--- src/rtl/sd_host_cmd_pkg.sv ---
// Shared types and constants for the SD host command-line initiator.
// Response type codes, FSM states and the serial CRC7 step.
package sd_host_cmd_pkg;

    typedef enum logic [1:0] {
        RESP_NONE      = 2'd0,
        RESP_R48       = 2'd1,
        RESP_R136      = 2'd2,
        RESP_R48_NOCRC = 2'd3
    } resp_type_e;

    typedef enum logic [2:0] {
        ST_IDLE = 3'd0,
        ST_TX   = 3'd1,
        ST_WAIT = 3'd2,
        ST_RX   = 3'd3,
        ST_CHK  = 3'd4,
        ST_GAP  = 3'd5
    } state_e;

    // x^7 + x^3 + 1
    localparam logic [6:0] CRC7_POLY = 7'h09;

    function automatic logic [6:0] crc7_step(input logic [6:0] crc, input logic din);
        logic fb;
        fb = din ^ crc[6];
        crc7_step = {crc[5:0], 1'b0} ^ (fb ? CRC7_POLY : 7'd0);
    endfunction

endpackage

--- src/rtl/sd_host_cmd_if.sv ---
// Command request/response handshake between a controller and the SD host core.
interface sd_host_cmd_if;
    import sd_host_cmd_pkg::*;

    logic         cmd_go;
    logic [5:0]   cmd_index;
    logic [31:0]  cmd_arg;
    logic [1:0]   cmd_resp_type;
    logic         cmd_busy;
    logic         cmd_done;
    logic         cmd_timeout;
    logic         cmd_crc_err;
    logic [135:0] resp_out;

    modport master (
        output cmd_go, cmd_index, cmd_arg, cmd_resp_type,
        input  cmd_busy, cmd_done, cmd_timeout, cmd_crc_err, resp_out
    );

    modport slave (
        input  cmd_go, cmd_index, cmd_arg, cmd_resp_type,
        output cmd_busy, cmd_done, cmd_timeout, cmd_crc_err, resp_out
    );

endinterface

--- src/rtl/sd_host_cmd_crc7.sv ---
// Serial CRC7 accumulator; clear and enable together restart from zero with din included.
module sd_host_cmd_crc7
    import sd_host_cmd_pkg::*;
(
    input  logic       clk_50,
    input  logic       reset,
    input  logic       clr_i,
    input  logic       en_i,
    input  logic       din_i,
    output logic [6:0] crc_o
);

    logic [6:0] crc_q;
    logic [6:0] crc_d;
    logic [6:0] base;

    always_comb begin
        base  = clr_i ? 7'd0 : crc_q;
        crc_d = en_i ? crc7_step(base, din_i) : base;
    end

    always_ff @(posedge clk_50) begin
        if (reset) begin
            crc_q <= '0;
        end else begin
            crc_q <= crc_d;
        end
    end

    assign crc_o = crc_q;

endmodule

--- src/rtl/sd_host_cmd.sv ---
// SD host command-line initiator: sd_clk generation, 48-bit command serialiser,
// R1/R3/R2 response receiver with CRC7 check.
//
// state | meaning
// IDLE  | waiting for cmd_go
// TX    | shifting start..end bit onto CMD, one bit per sd_clk fall
// WAIT  | CMD released, counting rises for the response start bit
// RX    | shifting response bits in on sd_clk rise
// CHK   | one cycle to evaluate CRC7 / end bit
// GAP   | CMD released for NRC_GAP rises, then done
module sd_host_cmd
    import sd_host_cmd_pkg::*;
#(
    parameter int CLK_DIV = 2,
    parameter int NCR_MAX = 64,
    parameter int NRC_GAP = 8
) (
    input  logic         clk_50,
    input  logic         reset,
    sd_host_cmd_if.slave cmd,
    output logic         sd_clk,
    output logic         sd_cmd_o,
    output logic         sd_cmd_t,
    input  logic         sd_cmd_i
);

    localparam int DIV_W = (CLK_DIV > 1) ? $clog2(CLK_DIV) : 1;
    localparam int NCR_W = $clog2(NCR_MAX + 1);

    logic [DIV_W-1:0] div_cnt_q, div_cnt_d;
    logic             sd_clk_q;
    logic             tick, rise_ev, fall_ev;

    state_e           state_q;
    resp_type_e       rtype_q;
    logic             busy_q, done_q, timeout_q, crc_err_q;
    logic             cmd_o_q, cmd_t_q;
    logic [39:0]      tx_sr_q;
    logic [135:0]     resp_q;
    logic [7:0]       bit_cnt_q;
    logic [NCR_W-1:0] ncr_q;

    logic             accept;
    logic             crc_clr, crc_en, crc_din;
    logic [6:0]       crc_w;
    logic [7:0]       crc_end;
    logic [2:0]       crc_idx;
    logic             tx_bit;
    logic [7:0]       rx_last;
    logic             crc_bad;

    assign tick    = (div_cnt_q == DIV_W'(CLK_DIV - 1));
    assign rise_ev = tick & ~sd_clk_q;
    assign fall_ev = tick & sd_clk_q;

    always_comb begin
        div_cnt_d = tick ? '0 : div_cnt_q + 1'b1;
    end

    always_ff @(posedge clk_50) begin
        if (reset) begin
            div_cnt_q <= '0;
            sd_clk_q  <= 1'b0;
        end else begin
            div_cnt_q <= div_cnt_d;
            if (tick) begin
                sd_clk_q <= ~sd_clk_q;
            end
        end
    end

    assign accept = (state_q == ST_IDLE) && cmd.cmd_go && !busy_q;

    // Bits 7..1 of the frame come from the CRC, bit 0 is the end bit.
    assign crc_end = {crc_w, 1'b1};
    assign crc_idx = 3'(8'd47 - bit_cnt_q);
    assign tx_bit  = (bit_cnt_q < 8'd40) ? tx_sr_q[39] : crc_end[crc_idx];

    assign rx_last = (rtype_q == RESP_R136) ? 8'd135 : 8'd47;
    assign crc_bad = !resp_q[0] ||
                     ((rtype_q != RESP_R48_NOCRC) && (crc_w != resp_q[7:1]));

    // R2 excludes its leading 8 bits from the CRC; R48 covers from the start bit.
    always_comb begin
        crc_clr = 1'b0;
        crc_en  = 1'b0;
        crc_din = 1'b0;
        case (state_q)
            ST_IDLE: crc_clr = accept;
            ST_TX: begin
                crc_en  = fall_ev && (bit_cnt_q < 8'd40);
                crc_din = tx_sr_q[39];
            end
            ST_WAIT: begin
                if (rise_ev && !sd_cmd_i) begin
                    crc_clr = 1'b1;
                    crc_en  = (rtype_q != RESP_R136);
                end
                crc_din = sd_cmd_i;
            end
            ST_RX: begin
                if (rise_ev) begin
                    crc_en = (rtype_q == RESP_R136) ?
                             ((bit_cnt_q >= 8'd8) && (bit_cnt_q < 8'd128)) :
                             (bit_cnt_q < 8'd40);
                end
                crc_din = sd_cmd_i;
            end
            default: ;
        endcase
    end

    sd_host_cmd_crc7 u_crc7 (
        .clk_50 (clk_50),
        .reset  (reset),
        .clr_i  (crc_clr),
        .en_i   (crc_en),
        .din_i  (crc_din),
        .crc_o  (crc_w)
    );

    always_ff @(posedge clk_50) begin
        if (reset) begin
            state_q   <= ST_IDLE;
            rtype_q   <= RESP_NONE;
            busy_q    <= 1'b0;
            done_q    <= 1'b0;
            timeout_q <= 1'b0;
            crc_err_q <= 1'b0;
            cmd_o_q   <= 1'b1;
            cmd_t_q   <= 1'b1;
            tx_sr_q   <= '0;
            resp_q    <= '0;
            bit_cnt_q <= '0;
            ncr_q     <= '0;
        end else begin
            done_q <= 1'b0;
            case (state_q)
                ST_IDLE: begin
                    if (accept) begin
                        tx_sr_q   <= {2'b01, cmd.cmd_index, cmd.cmd_arg};
                        rtype_q   <= resp_type_e'(cmd.cmd_resp_type);
                        busy_q    <= 1'b1;
                        timeout_q <= 1'b0;
                        crc_err_q <= 1'b0;
                        resp_q    <= '0;
                        bit_cnt_q <= '0;
                        state_q   <= ST_TX;
                    end
                end
                ST_TX: begin
                    if (fall_ev) begin
                        if (bit_cnt_q == 8'd48) begin
                            cmd_o_q   <= 1'b1;
                            cmd_t_q   <= 1'b1;
                            bit_cnt_q <= '0;
                            ncr_q     <= '0;
                            state_q   <= (rtype_q == RESP_NONE) ? ST_GAP : ST_WAIT;
                        end else begin
                            cmd_o_q   <= tx_bit;
                            cmd_t_q   <= 1'b0;
                            bit_cnt_q <= bit_cnt_q + 8'd1;
                            if (bit_cnt_q < 8'd40) begin
                                tx_sr_q <= {tx_sr_q[38:0], 1'b0};
                            end
                        end
                    end
                end
                ST_WAIT: begin
                    if (rise_ev) begin
                        if (!sd_cmd_i) begin
                            resp_q    <= {resp_q[134:0], 1'b0};
                            bit_cnt_q <= 8'd1;
                            state_q   <= ST_RX;
                        end else if (ncr_q == NCR_W'(NCR_MAX - 1)) begin
                            timeout_q <= 1'b1;
                            bit_cnt_q <= '0;
                            state_q   <= ST_GAP;
                        end else begin
                            ncr_q <= ncr_q + 1'b1;
                        end
                    end
                end
                ST_RX: begin
                    if (rise_ev) begin
                        resp_q    <= {resp_q[134:0], sd_cmd_i};
                        bit_cnt_q <= bit_cnt_q + 8'd1;
                        if (bit_cnt_q == rx_last) begin
                            state_q <= ST_CHK;
                        end
                    end
                end
                ST_CHK: begin
                    crc_err_q <= crc_bad;
                    bit_cnt_q <= '0;
                    state_q   <= ST_GAP;
                end
                ST_GAP: begin
                    if (rise_ev) begin
                        if (bit_cnt_q == 8'(NRC_GAP - 1)) begin
                            done_q  <= 1'b1;
                            busy_q  <= 1'b0;
                            state_q <= ST_IDLE;
                        end else begin
                            bit_cnt_q <= bit_cnt_q + 8'd1;
                        end
                    end
                end
                default: state_q <= ST_IDLE;
            endcase
        end
    end

    assign sd_clk          = sd_clk_q;
    assign sd_cmd_o        = cmd_o_q;
    assign sd_cmd_t        = cmd_t_q;
    assign cmd.cmd_busy    = busy_q;
    assign cmd.cmd_done    = done_q;
    assign cmd.cmd_timeout = timeout_q;
    assign cmd.cmd_crc_err = crc_err_q;
    assign cmd.resp_out    = resp_q;

endmodule
--- src/flat_wrapper.sv ---
// flat-port wrapper written by rule: the top's interface ports become plain ports
module sd_host_cmd_flat import sd_host_cmd_pkg::*;
#(
    parameter int CLK_DIV = 2,
    parameter int NCR_MAX = 64,
    parameter int NRC_GAP = 8
)
  (clk_50, reset, sd_clk, sd_cmd_o, sd_cmd_t, sd_cmd_i, cmd_cmd_go, cmd_cmd_index, cmd_cmd_arg, cmd_cmd_resp_type, cmd_cmd_busy, cmd_cmd_done, cmd_cmd_timeout, cmd_cmd_crc_err, cmd_resp_out);
  sd_host_cmd_if cmd_i ();
  input  logic clk_50;
  input  logic reset;
  output logic sd_clk;
  output logic sd_cmd_o;
  output logic sd_cmd_t;
  input  logic sd_cmd_i;
  input wire logic [$bits(cmd_i.cmd_go)-1:0] cmd_cmd_go;
  input wire logic [$bits(cmd_i.cmd_index)-1:0] cmd_cmd_index;
  input wire logic [$bits(cmd_i.cmd_arg)-1:0] cmd_cmd_arg;
  input wire logic [$bits(cmd_i.cmd_resp_type)-1:0] cmd_cmd_resp_type;
  output wire logic [$bits(cmd_i.cmd_busy)-1:0] cmd_cmd_busy;
  output wire logic [$bits(cmd_i.cmd_done)-1:0] cmd_cmd_done;
  output wire logic [$bits(cmd_i.cmd_timeout)-1:0] cmd_cmd_timeout;
  output wire logic [$bits(cmd_i.cmd_crc_err)-1:0] cmd_cmd_crc_err;
  output wire logic [$bits(cmd_i.resp_out)-1:0] cmd_resp_out;
  assign cmd_i.cmd_go = cmd_cmd_go;
  assign cmd_i.cmd_index = cmd_cmd_index;
  assign cmd_i.cmd_arg = cmd_cmd_arg;
  assign cmd_i.cmd_resp_type = cmd_cmd_resp_type;
  assign cmd_cmd_busy = cmd_i.cmd_busy;
  assign cmd_cmd_done = cmd_i.cmd_done;
  assign cmd_cmd_timeout = cmd_i.cmd_timeout;
  assign cmd_cmd_crc_err = cmd_i.cmd_crc_err;
  assign cmd_resp_out = cmd_i.resp_out;
  sd_host_cmd #(.CLK_DIV(CLK_DIV), .NCR_MAX(NCR_MAX), .NRC_GAP(NRC_GAP)) u_core (.clk_50(clk_50), .reset(reset), .cmd(cmd_i), .sd_clk(sd_clk), .sd_cmd_o(sd_cmd_o), .sd_cmd_t(sd_cmd_t), .sd_cmd_i(sd_cmd_i));
endmodule
--- config.mk ---
export PLATFORM = ihp-sg13g2
export DESIGN_NAME = sd_host_cmd_flat
export DESIGN_NICKNAME = d
export VERILOG_FILES = /design/src/rtl/sd_host_cmd_pkg.sv /design/src/rtl/sd_host_cmd_if.sv /design/src/rtl/sd_host_cmd_crc7.sv /design/src/rtl/sd_host_cmd.sv /design/src/flat_wrapper.sv
export SDC_FILE = /design/constraint.sdc
export NUM_CORES = 1
export LEC_CHECK = 0
export ABC_AREA = 1
export BUFFER_PORTS_ARGS = -buffer_cell sg13g2_buf_2
export CORE_ASPECT_RATIO = 1.25
export CORE_MARGIN = 30
export CORE_UTILIZATION = 55
export CTS_CLUSTER_DIAMETER = 60
export CTS_CLUSTER_SIZE = 4
export DETAILED_ROUTE_END_ITERATION = 10
export PLACE_DENSITY = 0.9
export SYNTH_ARGS = -nofsm -noshare
export SYNTH_HDL_FRONTEND = slang
export SYNTH_SLANG_ARGS = --single-unit
--- constraint.sdc ---
create_clock -name clk_50 -period 1.5 [get_ports clk_50]
set_input_delay 0.075 -clock clk_50 [delete_from_list [all_inputs] [get_ports clk_50]]
set_output_delay 0.075 -clock clk_50 [all_outputs]
set_load 0.02 [all_outputs]
--- ihp-sg13g2_excerpts/config.mk ---
# From ihp-sg13g2/config.mk (excerpt)
# The design's config.mk overrides what is set with ?=.
export DONT_USE_CELLS += \
sg13g2_lgcp_1 \
sg13g2_sighold \
sg13g2_slgcp_1 \
sg13g2_dfrbp_2
export CORE_MARGIN ?= 17.5
export PLACE_DENSITY ?= 0.65
export MIN_ROUTING_LAYER    ?= Metal2
export MAX_ROUTING_LAYER    ?= Metal5
--- ihp-sg13g2_excerpts/tech.lef ---
# From ihp-sg13g2/lef/sg13g2_tech.lef (excerpt)
LAYER Metal1
  TYPE ROUTING ;
  DIRECTION HORIZONTAL ;
  PITCH 0.42 ;
  WIDTH 0.16 ;
END Metal1
LAYER Metal2
  TYPE ROUTING ;
  DIRECTION VERTICAL ;
  PITCH 0.48 ;
  WIDTH 0.20 ;
END Metal2
LAYER Metal3
  TYPE ROUTING ;
  DIRECTION HORIZONTAL ;
  PITCH 0.42 ;
  WIDTH 0.20 ;
END Metal3
LAYER Metal4
  TYPE ROUTING ;
  DIRECTION VERTICAL ;
  PITCH 0.48 ;
  WIDTH 0.20 ;
END Metal4
LAYER Metal5
  TYPE ROUTING ;
  DIRECTION HORIZONTAL ;
  PITCH 0.42 ;
  WIDTH 0.20 ;
END Metal5
# From ihp-sg13g2/lef/sg13g2_stdcell.lef (excerpt)
SITE CoreSite
  CLASS CORE ;
  SIZE 0.48 BY 3.78 ;
END CoreSite
--- ihp-sg13g2_excerpts/setRC.tcl ---
# From ihp-sg13g2/setRC.tcl (excerpt)
# kohm/um and pF/um, for estimates until the routed wires are extracted.
set_layer_rc -layer Metal2 -resistance 2.53519E-03 -capacitance 1.69121E-04
set_layer_rc -layer Metal3 -resistance 1.54329E-03 -capacitance 1.82832E-04
set_layer_rc -layer Metal4 -resistance 6.31424E-04 -capacitance 1.66454E-04
set_layer_rc -layer Metal5 -resistance 6.84051E-04 -capacitance 8.57431E-05
set_wire_rc -signal -resistance 2.07259E-03 -capacitance 1.73072E-04
set_wire_rc -clock -resistance 2.48603E-03 -capacitance 1.44812E-04
--- ihp-sg13g2_excerpts/cells.lib ---
/* Parts of the Liberty data used for synthesis and timing (excerpt, values as in the source).
   Cells: for some kinds of gate, the type with the most total area after synthesis (run 1). It also
   covers part of the worst setup path after synthesis (run 1). Delay tables are given for some arcs
   of that path. Of an arc's conditions, only those that set its delay on the path are kept. Further
   tables are examples, with their first few index points only. Other cells, attributes and tables
   are omitted. */
/* ihp-sg13g2/lib/sg13g2_stdcell_typ_1p20V_25C.lib */
library (sg13g2_stdcell_typ_1p20V_25C) {
  delay_model : table_lookup;
  capacitive_load_unit (1,pf);
  leakage_power_unit : "1pW";
  time_unit : "1ns";
  voltage_unit : "1V";
  nom_temperature : 25;
  nom_voltage : 1.2;
  operating_conditions (sg13g2_stdcell_typ_1p20V_25C) {
    process : 1;
    temperature : 25;
    voltage : 1.2;
  }
  lu_table_template (TIMING_DELAY_7x7ds1) {
    variable_1 : input_net_transition;
    variable_2 : total_output_net_capacitance;
  }
  power_lut_template (passive_POWER_7x1ds1) {
    variable_1 : input_transition_time;
  }
  cell (sg13g2_a21oi_1) {
    area : 9.072;
    cell_leakage_power : 114.477;
    pin (Y) {
      direction : "output";
      function : "!((A1*A2)+B1)";
    }
    pin (A1) {
      direction : "input";
      capacitance : 0.00301392;
      rise_capacitance : 0.00298592;
      fall_capacitance : 0.00304192;
    }
    pin (A2) {
      direction : "input";
      capacitance : 0.00304949;
      rise_capacitance : 0.00309582;
      fall_capacitance : 0.00300316;
    }
    pin (B1) {
      direction : "input";
      capacitance : 0.00287829;
      rise_capacitance : 0.0029488;
      fall_capacitance : 0.00280779;
    }
  }
  cell (sg13g2_buf_8) {
    area : 23.5872;
    pin (X) {
      direction : "output";
      function : "A";
      timing () {
        related_pin : "A";
        timing_sense : positive_unate;
        timing_type : combinational;
        cell_fall (TIMING_DELAY_7x7ds1) {
          index_1 ("0.0186, 0.0966, 0.174, 0.3294, 0.6408, 1.263, 2.5074");
          index_2 ("0.001, 0.1872, 0.312, 0.5184, 0.864, 1.44, 2.4");
          values ( \
            "0.0630408, 0.128584, 0.164302, 0.222447, 0.319423, 0.480942, 0.749679", \
            "0.100198, 0.166951, 0.202729, 0.260967, 0.357986, 0.519298, 0.787991", \
            "0.124937, 0.193854, 0.229647, 0.287936, 0.384826, 0.546217, 0.814808", \
            "0.160674, 0.234479, 0.270332, 0.328381, 0.425315, 0.58644, 0.855168", \
            "0.209615, 0.292884, 0.329405, 0.386781, 0.483137, 0.643491, 0.912004", \
            "0.270826, 0.368124, 0.405768, 0.465241, 0.5607, 0.720198, 0.98756", \
            "0.347584, 0.465706, 0.509064, 0.569767, 0.666411, 0.82741, 1.09411" \
          );
        }
      }
    }
    pin (A) {
      direction : "input";
      capacitance : 0.00856578;
      rise_capacitance : 0.00870885;
      fall_capacitance : 0.00842272;
    }
  }
  cell (sg13g2_dfrbpq_1) {
    area : 48.9888;
    cell_leakage_power : 510.516;
    pin (Q) {
      direction : "output";
      function : "IQ";
    }
    pin (CLK) {
      direction : "input";
      capacitance : 0.00276968;
      rise_capacitance : 0.00296935;
      fall_capacitance : 0.00253673;
      internal_power () {
        rise_power (passive_POWER_7x1ds1) {
          index_1 ("0.0186, 0.0966, 0.174");
          values ( \
            "0.0110468, 0.0106605, 0.0106869" \
          );
        }
      }
    }
    pin (D) {
      direction : "input";
      capacitance : 0.00141962;
      rise_capacitance : 0.00140953;
      fall_capacitance : 0.00142972;
    }
    pin (RESET_B) {
      direction : "input";
      capacitance : 0.00508666;
      rise_capacitance : 0.00509659;
      fall_capacitance : 0.00507838;
    }
    ff (IQ,IQN) {
      clear : "RESET_B'";
      clocked_on : "CLK";
      next_state : "D";
    }
  }
  cell (sg13g2_nand2_1) {
    area : 7.2576;
    cell_leakage_power : 81.2456;
    pin (Y) {
      direction : "output";
      function : "!(A*B)";
    }
    pin (A) {
      direction : "input";
      capacitance : 0.00288593;
      rise_capacitance : 0.00292764;
      fall_capacitance : 0.00284422;
    }
    pin (B) {
      direction : "input";
      capacitance : 0.00297812;
      rise_capacitance : 0.00309603;
      fall_capacitance : 0.0028602;
    }
  }
  cell (sg13g2_nor2_1) {
    area : 7.2576;
    cell_leakage_power : 82.9235;
    pin (Y) {
      direction : "output";
      function : "!(A+B)";
    }
    pin (A) {
      direction : "input";
      capacitance : 0.00304068;
      rise_capacitance : 0.00301218;
      fall_capacitance : 0.00306918;
    }
    pin (B) {
      direction : "input";
      capacitance : 0.00291906;
      rise_capacitance : 0.00299277;
      fall_capacitance : 0.00284534;
    }
  }
  cell (sg13g2_nor3_2) {
    area : 16.3296;
    pin (Y) {
      direction : "output";
      function : "!(A+B+C)";
      timing () {
        related_pin : "B";
        timing_sense : negative_unate;
        timing_type : combinational;
        cell_fall (TIMING_DELAY_7x7ds1) {
          index_1 ("0.0186, 0.0966, 0.174, 0.3294, 0.6408, 1.263, 2.5074");
          index_2 ("0.001, 0.0468, 0.078, 0.1296, 0.216, 0.36, 0.6");
          values ( \
            "0.0259962, 0.0790378, 0.113762, 0.17102, 0.266748, 0.426286, 0.691721", \
            "0.0530125, 0.125909, 0.163097, 0.221231, 0.31699, 0.476251, 0.741871", \
            "0.0680966, 0.161696, 0.204908, 0.267986, 0.366034, 0.525532, 0.790942", \
            "0.0881933, 0.215769, 0.270692, 0.346734, 0.456017, 0.622074, 0.888127", \
            "0.114491, 0.29494, 0.369911, 0.469664, 0.605966, 0.797728, 1.08146", \
            "0.145572, 0.404709, 0.511301, 0.648765, 0.833928, 1.07817, 1.41653", \
            "0.178473, 0.542892, 0.699736, 0.90064, 1.15677, 1.49532, 1.93762" \
          );
        }
      }
    }
    pin (A) {
      direction : "input";
      capacitance : 0.00575969;
      rise_capacitance : 0.00569391;
      fall_capacitance : 0.00582547;
    }
    pin (B) {
      direction : "input";
      capacitance : 0.0057518;
      rise_capacitance : 0.00575015;
      fall_capacitance : 0.00575344;
    }
    pin (C) {
      direction : "input";
      capacitance : 0.00557185;
      rise_capacitance : 0.00574315;
      fall_capacitance : 0.00540054;
    }
  }
  cell (sg13g2_o21ai_1) {
    area : 9.072;
    cell_leakage_power : 126.64;
    pin (Y) {
      direction : "output";
      function : "!((A1+A2)*B1)";
      timing () {
        related_pin : "B1";
        timing_sense : negative_unate;
        timing_type : combinational;
        when : "(!A1 * A2)";
        cell_rise (TIMING_DELAY_7x7ds1) {
          index_1 ("0.0186, 0.0966, 0.174, 0.3294, 0.6408, 1.263, 2.5074");
          index_2 ("0.001, 0.0234, 0.039, 0.0648, 0.108, 0.18, 0.3");
          values ( \
            "0.0262113, 0.103863, 0.156151, 0.242507, 0.386914, 0.627693, 1.0289", \
            "0.049992, 0.147256, 0.200681, 0.287231, 0.43188, 0.672791, 1.0747", \
            "0.0625123, 0.18345, 0.241251, 0.329751, 0.474512, 0.715363, 1.11694", \
            "0.0802571, 0.241576, 0.311932, 0.411152, 0.56194, 0.803997, 1.20556", \
            "0.103777, 0.328262, 0.421662, 0.547293, 0.722422, 0.979961, 1.38616", \
            "0.13537, 0.446501, 0.576663, 0.744918, 0.972709, 1.28196, 1.72688", \
            "0.176977, 0.604649, 0.788552, 1.02673, 1.33513, 1.7471, 2.29607" \
          );
        }
      }
    }
    pin (A1) {
      direction : "input";
      capacitance : 0.00337155;
      rise_capacitance : 0.00346418;
      fall_capacitance : 0.00327892;
    }
    pin (A2) {
      direction : "input";
      capacitance : 0.0033406;
      rise_capacitance : 0.00352754;
      fall_capacitance : 0.00315366;
    }
    pin (B1) {
      direction : "input";
      capacitance : 0.00320963;
      rise_capacitance : 0.00329962;
      fall_capacitance : 0.00311964;
    }
  }
}
The excerpt's cells in the synthesized netlist (run 1)
Cells by type
  dfrbpq_1: count 211, area of all instances 10336.6 um2
  a21oi_1: count 238, area of all instances 2159.1 um2
  nor2_1: count 155, area of all instances 1124.9 um2
  nor3_2: count 41, area of all instances 669.5 um2
  nand2_1: count 70, area of all instances 508.0 um2
  o21ai_1: count 55, area of all instances 499.0 um2
  buf_8: count 19, area of all instances 448.2 um2
  types not in the excerpt (24): count 389, area of all instances 3605.0 um2
  total: count 1178, area of all instances 19350.4 um2

Worst setup path after synthesis (run 1), arc by arc
No wires, ideal clock.
Start of the path
  path type: flip-flop to flip-flop
  clock arrival at the launching flip-flop: 0.0000 ns
Arcs
  dfrbpq_1: arc CLK to Q, transitions rise to fall, input slew 0.0000 ns, fanout 1, output load 0.0084 pF, cell delay 0.1635 ns, output arrival 0.1635 ns
  buf_8: arc A to X, transitions fall to fall, input slew 0.0358 ns, fanout 7, output load 0.0294 pF, cell delay 0.0813 ns, output arrival 0.2447 ns
  nor2_2: arc A to Y, transitions fall to rise, input slew 0.0271 ns, fanout 4, output load 0.0146 pF, cell delay 0.0829 ns, output arrival 0.3277 ns
  nand2_1: arc A to Y, transitions rise to fall, input slew 0.0781 ns, fanout 1, output load 0.0022 pF, cell delay 0.0535 ns, output arrival 0.3812 ns
  or2_1: arc B to X, transitions fall to fall, input slew 0.0370 ns, fanout 3, output load 0.0088 pF, cell delay 0.1162 ns, output arrival 0.4974 ns
  o21ai_1: arc B1 to Y, transitions fall to rise, input slew 0.0450 ns, fanout 2, output load 0.0087 pF, cell delay 0.0632 ns, output arrival 0.5607 ns
  inv_1: arc A to Y, transitions rise to fall, input slew 0.1247 ns, fanout 1, output load 0.0055 pF, cell delay 0.0609 ns, output arrival 0.6215 ns
  nand2_2: arc B to Y, transitions fall to rise, input slew 0.0424 ns, fanout 2, output load 0.0116 pF, cell delay 0.0486 ns, output arrival 0.6701 ns
  inv_1: arc A to Y, transitions rise to fall, input slew 0.0453 ns, fanout 1, output load 0.0084 pF, cell delay 0.0469 ns, output arrival 0.7170 ns
  buf_8: arc A to X, transitions fall to fall, input slew 0.0368 ns, fanout 10, output load 0.0316 pF, cell delay 0.0825 ns, output arrival 0.7995 ns
  buf_8: arc A to X, transitions fall to fall, input slew 0.0279 ns, fanout 10, output load 0.0508 pF, cell delay 0.0850 ns, output arrival 0.8846 ns
  buf_8: arc A to X, transitions fall to fall, input slew 0.0346 ns, fanout 10, output load 0.0546 pF, cell delay 0.0896 ns, output arrival 0.9742 ns
  nor2_2: arc B to Y, transitions fall to rise, input slew 0.0362 ns, fanout 1, output load 0.0058 pF, cell delay 0.0508 ns, output arrival 1.0250 ns
  nor3_2: arc B to Y, transitions rise to fall, input slew 0.0490 ns, fanout 1, output load 0.0014 pF, cell delay 0.0371 ns, output arrival 1.0621 ns
End of the path
  data arrival time: 1.0621 ns
  data required time: 1.3693 ns
  slack: 0.3073 ns

==> metrics.txt, run 1 <==
Worst EP required 1660 ps; reg2reg start u_core.state_q[1]; count leader, synth a21oi_1; WL/cell 28.08 µm; Crit Reg-Reg Endpoint u_core.cmd.resp_out[32]; syn avg cell area 16.43 µm²; worst setup path end u_core.cmd.resp_out[32]; core box area 34830 µm²; final hold vios 0; Iteration-0 DRC Markers 891; r2r worst-path depth 8; WP data arrival 1600 ps; post-synth cell types 31; vias in the first global route 10100; crit path max fanout 8; Comb power frac 0.336; IO buf count 186; cell mode on critical path buf_1; sequential share of power 0.401; vias post-DR 10550; max-cap viol count 0; largest net degree at the start of global routing 9; CP startpoint kind register; DP HPWL 33.13 mm; final worst-path cycle share 0.9634; Ant. Diodes 0; synth cell count leaders a21oi_1, dfrbpq_1, nor2_1; CP delay by family, top buffers and inverters; Worst path max stage delay ~200 ps; Die ar. 61430 µm²; clock root buffer buf_8; YS warnings 1; synth-to-layout area growth 36.86%; f_max 0.6920 GHz; crit path cell chain inv_2 -> nor2_2 -> buf_2 -> buf_1 -> buf_1 -> buf_1 -> a21oi_1 -> nor3_1; Worst Max-Slew Pin Slew 259.7 ps; Post-synth top flop dfrbpq_1; # DRC 0; pwr dens approximately 1100 nW/µm²; proportion of layout cells with a drive suffix above 1 0.2439; vias per inst 5.995; ANT nets after route 0; max-slew violation count 0; mapped cell area 19350 µm²; Fin Clk Skew 11.86 ps; first-pass GRT wire length 74.08 mm; IO Count between 150 and 200; die width 227.8 µm; Clock transition at path regs ~20 ps; TritonRoute pass-1 iters 5; Max IR drop VDD 0.009838 V; # rows 55; fin area around 26000 µm²; Syn Inst Count between 1000 and 1500; status completed; Placer Congestion roughly 0.53; overall power 30.41 mW; DP Cell Count 1636; Max clock buf depth 3; Initial Utilization 0.5556; post-synthesis sequential area ratio 0.5342; top cell type's share of synthesized area 0.5342; FF-to-FF setup slack 50 ps; CTS tree built; min cycle time layout 1445 ps; Clock power frac 0.263; Slew HR 0.8964; Clock Sinks 211; NetSw approximately 9.8 mW; leak pwr 758.7 nW; Fin Setup TNS 0 ps; pins over their fanout limit 0; internal power 20.58 mW; gr usage total 0.1038; Slowest cell on crit path dfrbpq_2; Final Util 0.7604; Placed Area 22740 µm²; TritonCTS Buffers 62; H-tree Lvls 3; worst path buffer plus inverter count 5; synth top area cells dfrbpq_1, a21oi_1, nor2_1; CP startpoint u_core.state_q[1]; cell count along the critical path 8; Synth Register Bits 211; nets 1801; Die Y 269.7 µm; Setup violations, final 0; Worst-Skew Late Latency 320 ps; initial antenna violation count 0; Layout Cells excl Fill 1759; tap cells 0; Hold Path Class in -> reg; cell taking the most area after synthesis dfrbpq_1; element type at the critical path end register; DRT Wirelength a little under 50 mm; switching share of power 0.3232; CP Class reg -> reg; total global routing overflow 0
-- area by class of cell --
type | count | area, µm²
clock buffers | 65 | 2752
clock inverters | 1 | 5.443
fillers | 1357 | 8344
inverters | 44 | 272.2
multi-input cells | 825 | 7619
flip-flops and latches | 211 | 10340
tie cells | 211 | 1531
repair buffers | 402 | 3961
-- power by group through the flow --
stage / clock network, mW / registers [mW] / logic (mW)
3_5_place_dp: 0 / 12.1 / 9.38
2_1_floorplan: 0 / 12.8 / 5.41
3_3_place_gp: 0 / 12.1 / 8.98
6_report: 8.01 / 12.2 / 10.2
5_1_grt: 8.27 / 12.4 / 11.1
4_1_cts: 8.01 / 12.1 / 9.72
-- worst reg2reg max path, stage by stage, from the launching register on --
cell and delay [ps]:
dfrbpq_2 200, inv_2 50, nor2_2 110, buf_2 180, buf_1 180, buf_1 170
buf_1 180, a21oi_1 90, nor3_1 130
-- cells by family after synthesis --
kind of cell | count (synthesis) | share of synthesized area
xor gates and xnor gates | 6 | 0.004501
other | 1 | 0.0003751
AOI/OAI and AO/OA | 301 | 0.1423
and+or+nand+nor | 518 | 0.2435
DFF | 211 | 0.5342
buffers and inverters | 141 | 0.07511
-- per-stage QoR --
step,hold WS (ps),worst slack [ps]
after global placement,269.6,18.12
after CTS,10.83,6.204
after global routing,84.83,-20.15
after detailed placement,274.5,-61.93
after floorplan,193.4,307.3
final,103.9,54.84
-- cell usage in the layout (no fill, tap or decap), drive strengths merged --
cell type,netlist,final
xor2,2,2
inv,44,45
and2,1,1
o21ai,55,55
a22oi,5,5
a21oi,239,239
buf,97,426
nand2,78,78
nor2b,48,48
dfrbpq,211,211
or2,2,2
a21o,1,1
nor2,203,203
dlygate4sd3,0,41
nand4,6,6
tiehi,1,211
nand2b,1,1
a221oi,1,1
nand3,26,26
nor3,153,153
xnor2,4,4
-- worst min path at each step --
stage / from / endpoint / slack [ps] / cells after the start
finish: reset / u_core.cmd.resp_out[56] / 100 / 3
global route: reset / u_core.cmd.resp_out[49] / 80 / 3
CTS: cmd_cmd_index[3] / u_core.tx_sr_q[35] / 10 / 3
detailed placement: u_core.ncr_q[3] / u_core.ncr_q[3] / 270 / 2
global placement: u_core.ncr_q[3] / u_core.ncr_q[3] / 270 / 2
floorplan: cmd_cmd_arg[0] / u_core.tx_sr_q[0] / 190 / 2
-- state kept, by name (all words and copies together), names as in the netlist --
name                    count
u_core.cmd.cmd_busy         1
u_core.tx_sr_q             40
u_core.bit_cnt_q            8
u_core.sd_cmd_t             1
u_core.cmd.cmd_done         1
u_core.cmd.resp_out       136
u_core.div_cnt_q            1
u_core.cmd.cmd_timeout      1
u_core.state_q              3
u_core.sd_cmd_o             1
u_core.cmd.cmd_crc_err      1
u_core.ncr_q                7
u_core.rtype_q              2
u_core.sd_clk               1
u_core.u_crc7.crc_o         7
-- per-layer routing --
layer	vias to the layer above	track usage	wire length [µm]
Metal5	-	0	5
Metal4	2	0.004533	3120
Metal3	551	0.1434	19540
Metal2	4880	0.2823	26730
Metal1	5112	-	-
-- repair_timing --
item	in CTS	in global routing
endpoints found under the hold margin	40	1
resized for setup	7	41
setup endpoints to repair	53	139
hold buffers	40	1
pin swaps	0	11
setup buffers	0	16
No activity file was read; power rests on OpenSTA's default activity.
==> run 2, diff against run 1 <==
CELL_PAD_IN_SITES_DETAIL_PLACEMENT = 0   (was unset)
CELL_PAD_IN_SITES_GLOBAL_PLACEMENT = 1   (was unset)
CORE_UTILIZATION = 45   (was 55)
GPL_ROUTABILITY_DRIVEN = 1   (was unset)
PLACE_DENSITY = 0.87   (was 0.9)
==> run 2 against run 1 <==
Effect of this change:
- maximum frequency increased by 2.0%
- die area increased by 17%
- clock skew is 1.7 ps lower
- routed wire length fell by 12%
- critical path depth rose by 2
- global-route usage shrank 2.6 points
- core utilization is 14 points lower
- sequential share of layout area up 0.34 points
- critical path type unchanged
- critical endpoint is now u_core.cmd.resp_out[82]
- highest routed layer is now Metal4
==> metrics.txt, run 2 (synthesized netlist as in run 1, its figures left out) <==
area of the multi-input gates around 7600 µm²; IO buf count 186; DRT Wirelength 43.32 mm; element type at the critical path end register; ANT nets after route 0; tap cells 0; gr usage total 0.07824; final hold vios 0; Sequential Area 10340 µm²; Slowest cell on crit path dfrbpq_1; Worst path max stage delay 200 ps; Metal2 Usage GRT 0.2000; Die Y 291.8 µm; vias in the first global route 9798; synth-to-layout area growth 35.67%; pins over their fanout limit 0; worst setup path end u_core.cmd.resp_out[82]; most frequent cells in the layout a21oi_1, buf_2, tiehi, dfrbpq_1, nor2_1; clock root buffer buf_8; Max IR drop VDD 0.01832 V; Metal3 routed wirelength 18.58 mm; reg2reg start u_core.state_q[1]; TritonCTS Buffers 62; Post-CTS Setup Bufs 0; CP Class reg -> reg; NetSw ~9.2 mW; Worst Max-Slew Pin Slew 260.1 ps; Layout Cells excl Fill 1746; cell mode on critical path buf_2; Setup violations, final 0; Iteration-0 DRC Markers roughly 550; largest net degree at the start of global routing 9; Metal4 Usage GRT 0.001027; Fin Clk Skew 10.14 ps; Die ar. approximately 72000 µm²; Ant. Diodes 0; CP startpoint u_core.state_q[1]; switching share of power 0.3108; Clock power frac 0.270; # rows 61; status completed; Worst-Skew Late Latency 330 ps; initial antenna violation count 0; Clock transition at path regs about 20 ps; RSZ-0062 raised after global routing no; Initial Utilization 0.4541; Top Usage Layer GRT Metal2; crit path max fanout 8; sequential share of power 0.409; nets 1788; Fin Hold WS 198.2 ps; Largest register FFs about 140; # DRC 0; pwr dens around 1100 nW/µm²; total global routing overflow 0; f_max 0.7057 GHz; max-slew violation count 0; Worst EP required between 1500 and 2000 ps; first-pass GRT wire length 66.53 mm; r2r worst-path depth 10; crit path cell chain buf_2 -> nand2_1 -> a221oi_1 -> nand2_2 -> inv_1 -> buf_8 -> buf_1 -> buf_2 -> nor2_1 -> nor3_1; H-tree Lvls 3; vias per inst ~5.5; DP HPWL 32.74 mm; final worst-path cycle share 0.9447; routed wl Metal4 971 µm; Max clock buf depth 3; die width 245.5 µm; Comb power frac 0.320; IO Count 187; min cycle time layout roughly 1400 ps; GRT Metal3 Usage 0.1207; internal power 20.39 mW; DP Cell Count 1638; leak pwr 1224 nW; WP data arrival about 1600 ps; Placer Congestion 0.5377; Clock Sinks 211; Metal2 wire length 23.76 mm; TritonRoute pass-1 iters 4; Hold Path Class in -> reg; max-cap viol count 0; fillers 2145; vias post-DR around 9500; core box area 42610 µm²; CTS tree built; Slew HR 0.8963; most common cell after layout, fill and taps aside a21oi_1; CP startpoint kind register; Crit Reg-Reg Endpoint u_core.cmd.resp_out[82]; FF-to-FF setup slack between 80 and 90 ps; proportion of layout cells with a drive suffix above 1 0.2400; WL/cell 24.81 µm
[run 2: cell types whose count changed in the layout (fill, tap and decap cells not counted), sizes merged]
cell / delta
buf: -14
dlygate4sd3: +1
[run 2: per-layer routing]
| layer | vias to the layer above | part of all wire |
|---|---|---|
| Metal5 | - | 0 |
| Metal4 | 0 | 0.022 |
| Metal3 | 163 | 0.43 |
| Metal2 | 4280 | 0.55 |
| Metal1 | 5079 | - |
[run 2: power groups by stage]
stage / clock network, mW / registers, mW / logic (mW)
2_1_floorplan: 0 / 12.8 / 5.41
3_3_place_gp: 0 / 12.1 / 9.14
3_5_place_dp: 0 / 12.2 / 9.33
4_1_cts: 8.07 / 12.1 / 9.47
5_1_grt: 8.32 / 12.3 / 10.5
6_report: 8.00 / 12.1 / 9.48
[run 2: stage by stage]
step / TNS (ps) / setup WS [ps] / utilization / instance area, µm² / total power, mW
after floorplan: 0 / 307.3 / - / 20870 / 18.20
after global placement: 0 / 30.91 / 0.5335 / 22730 / 21.26
after detailed placement: -27.85 / -23.83 / 0.5335 / 22730 / 21.51
after CTS: 0 / 8.345 / 0.6144 / 26180 / 29.68
after global routing: 0 / 4.962 / 0.6161 / 26250 / 31.11
final: 0 / 82.93 / 0.6161 / 26250 / 29.59
[run 2: area by class of cell]
type | count | share of cell area
clock inverters | 1 | 0.0002073
clock buffers | 65 | 0.1048
tie cells | 211 | 0.05833
flip-flops and latches | 211 | 0.3939
inverters | 44 | 0.01009
multi-input cells | 825 | 0.2883
repair buffers | 389 | 0.1444
[run 2: how the worst min path moves through the flow]
stage | cells past startpoint | to | startpoint
finish | 5 | u_core.cmd.cmd_timeout | cmd_cmd_go
global route | 5 | u_core.cmd.cmd_timeout | cmd_cmd_go
CTS | 5 | u_core.cmd.cmd_timeout | cmd_cmd_go
detailed placement | 1 | u_core.div_cnt_q | u_core.div_cnt_q
global placement | 1 | u_core.div_cnt_q | u_core.div_cnt_q
floorplan | 2 | u_core.tx_sr_q[0] | cmd_cmd_arg[0]
[run 2: repair_timing]
action / in CTS / in global routing
hold endpoints to repair: 42 / 0
setup endpoints to repair: 16 / 126
pin swaps: 0 / 1
hold buffers: 42 / 0
gates resized for setup: 2 / 26
[run 2: worst max-delay path, delay by kind of cell, from the launching register on]
kind,cells,cell delay (ps)
buf+inv,5,540
simple gates,4,350
flops,1,200
compound gates,1,190
==> run 3, diff against run 2 <==
SYNTH_HIERARCHICAL = 1   (was unset)
==> run 3 against run 2 <==
Effect of this change:
- clock skew up 2.1 ps
- clock power about the same
- first-iteration DRC count fell by 8.0%
- total power is 15% lower
- maximum frequency up 0.53%
- sequential power fell by 12%
- cell count is 0.92% higher
- largest cell class unchanged
- worst setup slack gained 7.5 ps
- via count grew 0.55%
- critical path depth rose by 2
==> metrics.txt, run 3 <==
Worst-Skew Late Latency 330 ps; top cell type's share of synthesized area 0.5300; DP HPWL 32.55 mm; die width 246.2 µm; Metal2 wire length 22.50 mm; Final Util 0.6180; CP Class reg -> reg; Placer Congestion 0.5428; post-synth cell types 31; IO Count between 150 and 200; final worst-path cycle share 0.9397; Worst EP required ~1700 ps; max-cap viol count 0; element type at the critical path end register; Max clock buf depth 3; WL/cell approximately 24 µm; cell taking the most area after synthesis dfrbpq_1; TritonCTS Buffers 63; CTS tree built; Max IR drop VDD about 0.022 V; syn avg cell area between 15 and 20 µm²; NetSw roughly 7 mW; pins over their fanout limit 0; Die Y just under 300 µm; Clock Sinks 211; reg2reg start u_core/state_q[2]; synth-to-layout area growth 35.73%; core box area approximately 43000 µm²; Initial Utilization 0.4553; CP delay by family, top simple AND/OR/NAND/NOR gates; proportion of layout cells with a drive suffix above 1 0.2276; tap cells 0; Worst path max stage delay between 200 and 250 ps; ANT nets after route 0; largest net degree at the start of global routing 9; YS warnings 5; FF-to-FF setup slack 90 ps; status completed; initial antenna violation count 0; Slew HR 0.9003; Comb power frac 0.261; vias in the first global route 9736; CP startpoint kind register; min cycle time layout 1410 ps; Clock power frac 0.316; cell mode on critical path nand2_2; Cells on Worst Hold Path 4; Syn Inst Count 1191; f_max between 0.7 and 0.8 GHz; Synth Register Bits 211; vias per inst 5.434; pwr dens 954.9 nW/µm²; IO buf count 186; DRT Wirelength 42.36 mm; most common cell after layout, fill and taps aside a21oi_1; Slowest cell on crit path dfrbpq_2; DP Cell Count 1653; max-slew violation count 0; first-pass GRT wire length roughly 65 mm; Fin Hold WS roughly 23 ps; # DRC 0; Ant. Diodes 0; leak pwr between 1000 and 1500 nW; final hold vios 0; gr usage total 0.07621; Setup violations, final 0; r2r worst-path depth 12; Iteration-0 DRC Markers between 500 and 600; nets 1803; total global routing overflow 0; Clock transition at path regs 20 ps; overall power between 20 and 30 mW; worst path buffer plus inverter count 5; routed wl Metal4 1.096 mm; Largest register FFs 136; hold_sp cmd_cmd_arg[22]; top sig layer Metal4; Die ar. just over 70000 µm²; Layout Cells excl Fill 1762; crit path cell chain nor2_2 -> nand2_2 -> inv_1 -> nand3_1 -> o21ai_1 -> nand2_2 -> buf_8 -> inv_4 -> buf_2 -> buf_1 -> nor2_1 -> nor3_1; mapped cell area 19500 µm²; count leader, synth a21oi_1; vias post-DR 9574; Crit Reg-Reg Endpoint u_core/cmd.resp_out[9]; synth top area cells dfrbpq_1, a21oi_1, nor2_1; Min-Delay Endpoint u_core/tx_sr_q[22]; clock root buffer buf_8; H-tree Lvls 3; switching share of power 0.2783; synth cell count leaders a21oi_1, dfrbpq_1, nor2_1; # rows 61; Hold Path Class in -> reg; internal power around 18 mW; Worst Max-Slew Pin Slew between 200 and 300 ps; Post-synth top flop dfrbpq_1; WP data arrival 1590 ps; Fin Clk Skew about 12 ps; Metal3 routed wirelength about 19 mm; post-synthesis sequential area ratio 0.5300; fin area 26470 µm²; crit path max fanout 7; Placed Area 22980 µm²; most frequent cells in the layout a21oi_1, buf_2, tiehi, dfrbpq_1, nor2_1; sequential share of power 0.422; TritonRoute pass-1 iters 5
[run 3: cell types whose count changed in the layout (fill, tap and decap cells not counted), moves of 8 or more]
cell and change:
buf_2 -8, nor2_1 +30, inv_1 +8, buf_8 +12, nor3_1 -14, dlygate4sd3_1 -8, nor2_2 -41, nor3_2 +14
[run 3: area by class of cell]
type	instances	area, µm²
inverters	52	319.3
tie cells	211	1531
clock inverters	3	19.96
flip-flops and latches	211	10340
repair buffers	386	3870
clock buffers	65	2752
multi-input cells	834	7640
fillers	2169	16360
[run 3: stage by stage]
| step | setup WS, ps | setup TNS [ps] |
|---|---|---|
| floorplan | 161.5 | 0 |
| global placement | 71.22 | 0 |
| detailed placement | 45.75 | 0 |
| CTS | 27.74 | 0 |
| global route | -16.68 | -74.51 |
| finish | 90.41 | 0 |
[run 3: timing repair]
action | in CTS | in global routing
setup endpoints to repair | 0 | 186
hold buffers | 32 | 2
endpoints found under the hold margin | 35 | 2
gates resized for setup | 0 | 28
setup buffers | 0 | 7
[run 3: metal layers]
metal   vias up  track usage
Metal1     5139            -
Metal5        -            0
Metal4        0     0.002169
Metal3      165       0.1218
Metal2     4270       0.1883
[run 3: tightest hold or removal path: stages]
cell     delay, ps
buf_2           60
nor2b_1         70
a21oi_1         50
a21oi_1         60
[run 3: how the worst max path moves through the flow]
| stage | startpoint | depth (start not counted) | slack (ps) | to |
|---|---|---|---|---|
| after global routing | u_core/state_q[1] | 11 | -20 | u_core/bit_cnt_q[0] |
| final | u_core/state_q[2] | 12 | 90 | u_core/cmd.resp_out[9] |
| after global placement | u_core/state_q[2] | 9 | 70 | u_core/cmd.resp_out[92] |
| after detailed placement | u_core/state_q[2] | 9 | 50 | u_core/cmd.resp_out[92] |
| after CTS | u_core/state_q[2] | 12 | 30 | u_core/u_crc7/crc_o[4] |
| after floorplan | u_core/state_q[1] | 12 | 160 | u_core/u_crc7/crc_o[3] |
[run 3: cell families after synthesis]
| kind of cell | share of synthesized area |
|---|---|
| buf+inv | 0.07936 |
| simple gates | 0.2432 |
| other cells | 0.0007443 |
| compound gates | 0.1422 |
| xor+xnor | 0.004466 |
| flops | 0.5300 |
[run 3: power groups by stage]
stage / registers (mW) / logic [mW] / clock network [mW]
2_1_floorplan: 11.1 / 3.92 / 0
3_3_place_gp: 10.7 / 6.32 / 0
3_5_place_dp: 10.7 / 6.42 / 0
4_1_cts: 10.7 / 6.52 / 8.07
5_1_grt: 10.8 / 7.30 / 8.32
6_report: 10.7 / 6.61 / 8.00
